[src/rtl/i2s_rx.sv]
// i2s_rx: I2S master receiver for the ICS-43432 MEMS microphone.
// Generates bclk/lr_clk (64 bclk per frame), deserializes the 24-bit
// MSB-first mic word and keeps bits [23:8]. Each word is delivered on a
// valid/ready interface, and a sticky overflow flag records dropped words.
// Build option: define I2S_RX_STEREO_EN to deliver both channels. Without
// it only right-channel words are delivered, so every word presented on
// sample carries sample_ch = 1.
module i2s_rx (
   input  logic        clk,
   input  logic        rst_n,
   input  logic [7:0]  bclk_period,
   input  logic        en,
   input  logic        sd,
   output logic        lr_clk,
   output logic        bclk,
   output logic        sample_vld,
   input  logic        sample_rdy,
   output logic [15:0] sample,
   output logic        sample_ch,
   output logic        overflow,
   input  logic        ovf_clr,
   output logic        busy
);

   localparam logic [1:0] ST_IDLE      = 2'd0;
   localparam logic [1:0] ST_RUN       = 2'd1;
   localparam logic [1:0] ST_STOP_PEND = 2'd2;

   logic [1:0]  state;
   logic [7:0]  latched_period;
   logic [7:0]  ccnt;
   logic [6:0]  bcnt;
   logic        sd_meta;
   logic        sd_sync;
   logic [15:0] shreg;
   logic        running;
   logic        tick;
   logic        cap;
   logic [4:0]  slot;
   logic [15:0] word;
   logic        word_done;
   logic        deliver;

   assign running   = (state != ST_IDLE);
   assign tick      = running && (8'(ccnt + 8'd1) == latched_period);
   assign cap       = tick & bcnt[0];
   assign slot      = bcnt[5:1];
   assign word      = {shreg[14:0], sd_sync};
   assign word_done = cap && (slot == 5'd16);

`ifdef I2S_RX_STEREO_EN
   assign deliver = word_done;
`else
   // Left-channel completions are ignored entirely, so they never overflow.
   assign deliver = word_done && bcnt[6];
`endif

   assign bclk   = bcnt[0];
   assign lr_clk = bcnt[6];
   assign busy   = running;

   // Two-flop synchronizer for the asynchronous mic data line.
   always_ff @(posedge clk or negedge rst_n) begin
      // NOTE: sequential state uses non-blocking assignments so every flop
      // samples pre-edge values regardless of block evaluation order.
      if (!rst_n) begin
         sd_meta <= 1'b0;
         sd_sync <= 1'b0;
      end else begin
         sd_meta <= sd;
         sd_sync <= sd_meta;
      end
   end

   // Run/stop control; a stop request waits for the end of the frame.
   always_ff @(posedge clk or negedge rst_n) begin
      if (!rst_n) begin
         state          <= ST_IDLE;
         latched_period <= 8'd0;
      end else begin
         case (state)
            ST_IDLE: begin
               if (en) begin
                  state          <= ST_RUN;
                  latched_period <= bclk_period;
               end
            end
            ST_RUN: begin
               if (!en) state <= ST_STOP_PEND;
            end
            ST_STOP_PEND: begin
               if (en)
                  state <= ST_RUN;
               else if (tick && (bcnt == 7'd127))
                  state <= ST_IDLE;
            end
            default: state <= ST_IDLE;
         endcase
      end
   end

   // Clock-divider and bit counters; the last tick of a frame wraps both to 0.
   always_ff @(posedge clk or negedge rst_n) begin
      if (!rst_n) begin
         ccnt <= 8'd0;
         bcnt <= 7'd0;
      end else if (!running) begin
         ccnt <= 8'd0;
         bcnt <= 7'd0;
      end else if (tick) begin
         ccnt <= 8'd0;
         bcnt <= bcnt + 7'd1;
      end else begin
         ccnt <= ccnt + 8'd1;
      end
   end

   // Shift slots 1..16 in MSB first; slot 0 is the I2S delay bit.
   always_ff @(posedge clk or negedge rst_n) begin
      if (!rst_n) begin
         shreg <= 16'd0;
      end else if ((state == ST_IDLE) && en) begin
         shreg <= 16'd0;
      end else if (cap && (slot >= 5'd1) && (slot <= 5'd16)) begin
         shreg <= word;
      end
   end

   // Output word register with valid/ready handshake; a full register drops new words.
   always_ff @(posedge clk or negedge rst_n) begin
      if (!rst_n) begin
         sample_vld <= 1'b0;
         sample     <= 16'd0;
         sample_ch  <= 1'b0;
      end else if (deliver && (!sample_vld || sample_rdy)) begin
         sample_vld <= 1'b1;
         sample     <= word;
         sample_ch  <= bcnt[6];
      end else if (sample_rdy) begin
         sample_vld <= 1'b0;
      end
   end

   // Sticky overflow; setting wins over a simultaneous clear.
   always_ff @(posedge clk or negedge rst_n) begin
      if (!rst_n)
         overflow <= 1'b0;
      else if (deliver && sample_vld && !sample_rdy)
         overflow <= 1'b1;
      else if (ovf_clr)
         overflow <= 1'b0;
   end

endmodule

[config.mk]
export PLATFORM = ihp-sg13g2
export DESIGN_NAME = i2s_rx
export DESIGN_NICKNAME = d
export VERILOG_FILES = /design/src/rtl/i2s_rx.sv
export SDC_FILE = /design/constraint.sdc
export NUM_CORES = 1
export LEC_CHECK = 0
export BUFFER_PORTS_ARGS = -buffer_cell sg13g2_buf_4
export CORE_AREA = 35 35 145 148
export DETAILED_ROUTE_END_ITERATION = 10
export DIE_AREA = 0 0 180 183
export GPL_TIMING_DRIVEN = 0
export HOLD_SLACK_MARGIN = 0.08
export PLACE_DENSITY = 0.63
export SLEW_MARGIN = 20
export SYNTH_ARGS = -nofsm -noshare
export SYNTH_HDL_FRONTEND = slang
export SYNTH_SLANG_ARGS = --single-unit
export TNS_END_PERCENT = 50
[constraint.sdc]
create_clock -name clk -period 1.6 [get_ports clk]
set_clock_uncertainty 0.1 [all_clocks]
set_input_delay 0.24 -clock clk [delete_from_list [all_inputs] [get_ports clk]]
set_output_delay 0.24 -clock clk [all_outputs]
set_load 0.005 [all_outputs]
Yosys cells after proc, flatten, opt, wreduce, memory -nomap -nowiden:

Cells that the tools add are included.

* register bits: 61
* bits in latches: 0
* memory bits (writable): 0
* ROM bits: 0
* input bits: 14
* logic and storage cells: 60
* memories kept: 0

* add/subtract/negate cells: 2
* multipliers: 0
* divide/modulo/power cells: 0
* $lt $le $gt $ge: 2
* equal/unequal tests: 9
* shift operators: 0
* mux-type cells: 15
* bitwise operators: 1
* reductions and logical operators: 20

Operators with widths (number)
* $mux 15: 2
* $mux 8: 2
* $mux 7: 2
* $logic_and 1x1->1: 10
* $add 8x1->8 const B: 1
* $eq 8x8->1: 1
* $mux 2: 4
* $reduce_bool 2->1: 4
* $add 7x1->7 const B: 1
* $eq 7x7->1 const B: 1
* $pmux 2 s3: 1
* $eq 5x5->1 const B: 1
* $ge 5x1->1 const B: 1
* $le 5x5->1 const B: 1
* $mux 1: 4
* $ne 2x2->1 const B: 2
* $ne 3x3->1 const B: 1
* $reduce_and 3->1: 1
* $eq 2x1->1 const B: 1
* $eq 2x2->1 const B: 1
* $logic_not 1->1: 2
* $logic_not 2->1: 1
* $ne 2x1->1 const B: 1
* $reduce_and 2->1: 1
* other kinds (2): 2

Longest topological paths before layout:

Gate-level depths: netlist (run 1).

* depth after elaboration: 9
* gate-level depth with buffers: 9

Least setup slack after synthesis (run 1):

No wires, ideal clock.

* kind: reg2reg
* from: register ccnt[1]
* to: register shreg[0]
* setup time: 0.118 ns
* arrival time: 1.385 ns
* required time: 1.382 ns
* path slack: -0.003 ns
* cell stages (with the launch flop): 9
* path buffers: 2
* clock period less this slack: 1.603 ns
* path through: dfrbpq_1 xnor2_1 mux2_1 nor4_2 and2_1 nand4_1 buf_4 buf_16 mux2_1

* cells in the longest elaborated chain, start to end: 7

Ends and longest elaborated chain
* from (decl): line 31 `logic [7:0] ccnt;`
* from (signal assigned): line 114 `ccnt <= ccnt + 8'd1;`
* $add 8x1->8: line 45 `assign tick = running && (8'(ccnt + 8'd1) == latched_period);`
* $eq 8x8->1: line 45
* $logic_and 1x1->1: line 45
* $and 1x1->1: line 46 `assign cap = tick & bcnt[0];`
* $logic_and 1x1->1 (2 in series): line 124 `end else if (cap && (slot >= 5'd1) && (slot <= 5'd16)) begin`
* $reduce_bool 2->1 (no line)
* to (signal assigned): line 125 `shreg <= word;`
* to (decl): line 35 `logic [15:0] shreg;`

Every way passes these cells.
A chain may end at the register's enable or synchronous reset.

Worst setup path after layout (run 1):

* from: register ccnt[3]
* to: register sample[6]

* cells in the longest elaborated chain, start to end: 7

Ends and longest elaborated chain
* $add 8x1->8: line 45
* $eq 8x8->1: line 45
* $logic_and 1x1->1: line 45
* $and 1x1->1: line 46
* $logic_and 1x1->1: line 49 `assign word_done = cap && (slot == 5'd16);`
* $logic_and 1x1->1: line 55 `assign deliver = word_done && bcnt[6];`
* $logic_and 1x1->1: line 135 `end else if (deliver && (!sample_vld || sample_rdy)) begin`
* to (signal assigned): line 137 `sample <= word;`
* to (decl): line 18 `output logic [15:0] sample,`

Every way passes these cells.

==> flow_summary.ini, run 1 <==
[detailed_routing]
viasPerCell = 5.79
first_pass_iters = 4
num_vias = 2136
drc = 0
routed_wl_um = 9580
wl_per_cell_um = 26.0
ant_nets = 0
drtIter0Drc = 84

[sta]
maxSlewViolCount = 0
rsz0062_at_grt = yes
drv_fanout = 1
hold_viol = 0
finalCriticalPeriod_ns = 1.67
worst_slew_pin_slew_ns = 0.250
layout_setup_ws_ns = -0.0673
relSlewSlack = 0.900
setup_violations = 30
min_period_over_period = 1.04
fmax_ghz = 0.600

[clock_tree]
cts_inserted_buffers = 17
root_buffer = buf_4
clkTransAtPathRegs_ns = 0.03
cts_buffer_depth = 2
clkSinkCount = 61
htreeDepth = 4
insertion_delay_ns = 0.33
cts_tree = done

[yosys]
synthCells = 243
synth_flop_cell = dfrbpq_1
yosysWarnings = 1
post_synth_num_cell_types = 32
syn_avg_cell_area_sq_um = 21.7
syn-num-nets = 257
synth.cell_area_sq_um = 5270
yosysSeqAreaShare = 0.567
ys_ff_latch = 61

[grt]
grt_pass1_vias = 2333
grt_max_degree = 17
grt_antenna_before_repair = 0
grtUsageTotal = 0.0408
grt_pass1_wl_um = 15400
grt_overflow = 0

[layout]
stdcell_count = 369
diodes = 0
fin_nets = 370
fin_area_sq_um = 7080
syn2layout_area_growth_pct = 34.2
drive_above_1_share = 0.271
layout_common_cells = dfrbpq_1, buf_1, buf_4
final_common_cell = dfrbpq_1

[floorplan]
core-area_sq_um = 12000
rows = 29
io_pins = 36
initial_core_util = 0.438
dieHeight_um = 183
tap_cells = 0
die-area_sq_um = 32900
dieWidth_um = 180

[pwr]
power_switching_share = 0.173
leakagePower_nw = 371
power_density_nw_per_um2 = 548
p_sw_uw = 671
internal-power_mw = 3.21
combPwrFrac = 0.098
p_clk_frac = 0.336
sequentialPowerShare = 0.566
irDropWorstVdd_uv = 4880

[placement]
hpwl_um = 6820
io_buffers = 35
gp_congestion = 0.501
dp.cells = 299
placed_area_sq_um = 5940
dp_slack_ns = -0.514

[setup_path]
cp_max_fo = 6
critPathKind = flip-flop to flip-flop
crit_arrival_ns = 1.78
critPathLaunchType = flip-flop
crit_required_ns = 1.71
cp-end-kind = flip-flop

[job]
maxCapViolCount = 0

[status]
violations = fanout limit, setup timing
status = complete, but fails checks

[min_path]
min_path_type = flip-flop to flip-flop
-- power groups by stage --
stage	combinational, mW	sequential, mW	clock [mW]
global placement	0.276	2.22	0
CTS	0.422	2.20	1.33
detailed placement	0.302	2.22	0
finish	0.380	2.20	1.30
global route	0.415	2.20	1.39
floorplan	0.204	2.21	0
-- metal layers --
| metal | wire, um | global-route usage |
|---|---|---|
| Metal2 | 5060 | 0.101 |
| Metal3 | 4340 | 0.0658 |
| Metal4 | 171 | 0 |
| Metal5 | 0 | 0 |
-- through the flow --
stage	utilization	hold slack, ns	total power [mW]	setup TNS (ns)
finish	0.587	0.0924	3.88	-1.51
floorplan	-	0.0836	2.41	0
global placement	0.480	0.0862	2.50	-6.05
detailed placement	0.493	0.0842	2.52	-12.15
CTS	0.588	0.0926	3.94	-1.33
global route	0.587	0.101	4.01	-4.01
-- worst paths after layout --
path,to,start,cells after the start,slack (ns)
worst max-delay path,sample[6]$_DFFE_PN0P_,ccnt[3]$_DFF_PN0_,11,-0.07
worst min-delay path,sd_sync$_DFF_PN0_,sd_meta$_DFF_PN0_,0,0.09
worst max register to register,sample[6]$_DFFE_PN0P_,ccnt[3]$_DFF_PN0_,11,-0.07
worst min register to register,sd_sync$_DFF_PN0_,sd_meta$_DFF_PN0_,0,0.09
max in group asynchronous,sample[3]$_DFFE_PN0P_,rst_n,5,0.55
min in group asynchronous,overflow$_DFFE_PN0P_,rst_n,2,0.14
-- cells in the mapped netlist (3+ instances only) --
cell type / n / area share
dfrbpq_1: 61 / 0.57
mux2_1: 36 / 0.12
and2_1: 20 / 0.034
o21ai_1: 11 / 0.019
nand4_1: 10 / 0.021
a21oi_1: 9 / 0.015
nand2_1: 9 / 0.012
nand2b_1: 9 / 0.015
nor2_1: 9 / 0.012
or3_1: 7 / 0.017
nand3_1: 6 / 0.010
xnor2_1: 6 / 0.017
buf_8: 5 / 0.022
mux2_2: 5 / 0.019
xor2_1: 5 / 0.014
and3_1: 4 / 0.0096
buf_1: 4 / 0.0055
nor2b_1: 4 / 0.0069
nor4_1: 4 / 0.0083
and4_1: 3 / 0.0083
buf_4: 3 / 0.0083
inv_1: 3 / 0.0031
-- critical path: stages, from the launching register on --
cell	delay, ns
dfrbpq_2	0.20
and4_1	0.18
buf_8	0.09
and3_1	0.11
or4_2	0.10
nand4_1	0.21
buf_1	0.12
nand3_1	0.06
buf_8	0.09
buf_16	0.07
buf_4	0.08
mux2_1	0.15
-- cell families (layout without fill, tap and decap cells) --
| kind of cell | after synthesis | count (layout) | share of synthesized area |
|---|---|---|---|
| xor gates and xnor gates | 11 | 11 | 0.0303 |
| buffers and inverters | 17 | 143 | 0.0495 |
| muxes | 41 | 41 | 0.143 |
| DFF | 61 | 61 | 0.567 |
| and+or+nand+nor | 92 | 92 | 0.174 |
| AOI/OAI and AO/OA | 21 | 21 | 0.0372 |
-- state kept, by name, indices dropped and copies added, names as in the netlist --
register        count
shreg              15
state               2
ccnt                8
sample             16
sample_vld          1
sample_ch           1
sd_sync             1
latched_period      8
bcnt                7
overflow            1
sd_meta             1
-- cell type report --
cell class / count / area, sq um
flip-flops and latches: 61 / 3000
fillers: 608 / 4970
repair buffers: 95 / 1230
plain buffers: 13 / 287
clock buffers: 29 / 479
multi-input cells: 165 / 2040
clock inverters: 3 / 16.3
inverters: 3 / 16.3
-- timing repair --
action | 4_1_cts | 5_1_grt
endpoints found under the setup margin | 47 | 56
setup buffers | 29 | 4
gates resized for setup | 35 | 9
pin swaps | 14 | 14
endpoints found under the hold margin | 13 | 0
hold buffers | 12 | 0
(Power assumes the default switching activity.)
==> run 2, diff against run 1 <==
--- a/config.mk
+++ b/config.mk
@@ -16,4 +16,3 @@
 export SYNTH_ARGS = -nofsm -noshare
 export SYNTH_HDL_FRONTEND = slang
 export SYNTH_SLANG_ARGS = --single-unit
-export TNS_END_PERCENT = 50
==> flow_summary.ini, run 2 (synthesized netlist as in run 1, its figures left out) <==
[status]
status = complete, but fails checks
violations = fanout limit, setup timing

[sta]
setup_violations = 25
finalCriticalPeriod_ns = 1.67
maxSlewViolCount = 0
rsz0062_at_grt = yes
worst_slew_pin_slew_ns = 0.250
layout_setup_ws_ns = -0.0693
setup_tns_ns = -1.10
whs_ns = 0.0924
min_period_over_period = 1.04
drv_fanout = 1
relSlewSlack = 0.900
hold_viol = 0
fmax_ghz = 0.599

[pwr]
p_total_mw = 3.88
p_clk_frac = 0.336
leakagePower_nw = 373
power_density_nw_per_um2 = 549
internal-power_mw = 3.21
irDropWorstVdd_uv = 5230
combPwrFrac = 0.099
power_switching_share = 0.174
sequentialPowerShare = 0.566
p_sw_uw = 675

[layout]
top_register = sample
drive_above_1_share = 0.262
fin_area_sq_um = 7070
largest_reg_flops = 16
layout_common_cells = dfrbpq_1, buf_1, buf_4
fin_nets = 368
final_common_cell = dfrbpq_1
post-route-util = 0.587
diodes = 0
reg_top3 = sample x16, shreg x15
stdcell_count = 367
syn2layout_area_growth_pct = 34.1

[grt]
grtUsageTotal = 0.0407
grt_pass1_vias = 2314
grt_antenna_before_repair = 0
grt_overflow = 0
grt_max_degree = 17
grt_pass1_wl_um = 15300

[clock_tree]
cts_buffer_depth = 2
clkSinkCount = 61
insertion_delay_ns = 0.33
root_buffer = buf_4
clkTransAtPathRegs_ns = 0.03
cts_inserted_buffers = 17
cts_tree = done
htreeDepth = 4

[setup_path]
r2r_start = ccnt[3]$_DFF_PN0_
r2r_end = shreg[0]$_DFFE_PN0P_
r2r_slack_ns = -0.07
crit_required_ns = 1.71
reg2reg_depth = 11
timing.critical_path.buf_inv = 5
crit_arrival_ns = 1.78
max_stage_delay_ns = 0.20
cp_top_family = simple AND/OR/NAND/NOR gates
cp_common_cell = buf_16
path_cells = and4_1, buf_8, a21oi_2, nor4_2, buf_2, and2_1, nand4_1, buf_4, buf_16, buf_16, mux2_1
crit_path_top_delay_cell = dfrbpq_2
critPathKind = flip-flop to flip-flop
critPathLaunchType = flip-flop
cp-end-kind = flip-flop
cp_max_fo = 8

[detailed_routing]
viasPerCell = 5.79
drc = 0
wl_per_cell_um = 26.2
ant_nets = 0
num_vias = 2126
first_pass_iters = 6
routed_wl_um = 9600
drtIter0Drc = 94

[placement]
hpwl_um = 6820
gp_congestion = 0.501
dp.cells = 299
placed_area_sq_um = 5940
dp_slack_ns = -0.514
io_buffers = 35

[job]
maxCapViolCount = 0

[min_path]
hp-start = sd_meta$_DFF_PN0_
min_path_type = flip-flop to flip-flop
hold_path_end = sd_sync$_DFF_PN0_
min_path_cells = 0

[floorplan]
dieHeight_um = 183
dieWidth_um = 180
tap_cells = 0
io_pins = 36
core-area_sq_um = 12000
die-area_sq_um = 32900
rows = 29
initial_core_util = 0.438
run 2: cell count changes in the layout (fill, tap and decap cells not counted), sizes merged:
cell  delta
buf      -2
run 2: timing repair:
action | in CTS | in global routing
pin swaps | 15 | 14
gates resized for setup | 36 | 7
setup endpoints to repair | 47 | 56
setup buffers | 29 | 5
hold buffers | 12 | 0
endpoints found under the hold margin | 13 | 0
run 2: per-layer routing:
layer	up-vias	track usage	wire (um)
Metal1	1141	-	-
Metal2	963	0.101	5210
Metal3	22	0.0658	4320
Metal4	0	0	68
Metal5	-	0	0
run 2: how the worst max path moves through the flow:
stage	endpoint	startpoint	slack [ns]	depth (start not counted)
2_1_floorplan	shreg[0]$_DFFE_PN0P_	ccnt[3]$_DFF_PN0_	0.003	9
3_3_place_gp	shreg[0]$_DFFE_PN0P_	ccnt[2]$_DFF_PN0_	-0.22	9
3_5_place_dp	sample[13]$_DFFE_PN0P_	ccnt[3]$_DFF_PN0_	-0.51	11
4_1_cts	sample[10]$_DFFE_PN0P_	ccnt[3]$_DFF_PN0_	-0.06	11
5_1_grt	shreg[4]$_DFFE_PN0P_	ccnt[1]$_DFF_PN0_	-0.15	10
6_report	shreg[0]$_DFFE_PN0P_	ccnt[3]$_DFF_PN0_	-0.07	11
run 2: area by class of cell:
class                      instances  area, sq um
clock inverter                     3         16.3
timing repair buffer              93         1230
multi-input combinational        165         2040
sequential                        61         3000
clock buffer                      29          479
fill                             601         4980
inverter                           3         16.3
buffer                            13          292
run 2: power by group through the flow:
stage	sequential (mW)	combinational (mW)	clock, mW
floorplan	2.21	0.204	0
CTS	2.20	0.420	1.33
finish	2.20	0.383	1.30
global route	2.20	0.418	1.39
detailed placement	2.22	0.302	0
global placement	2.22	0.276	0
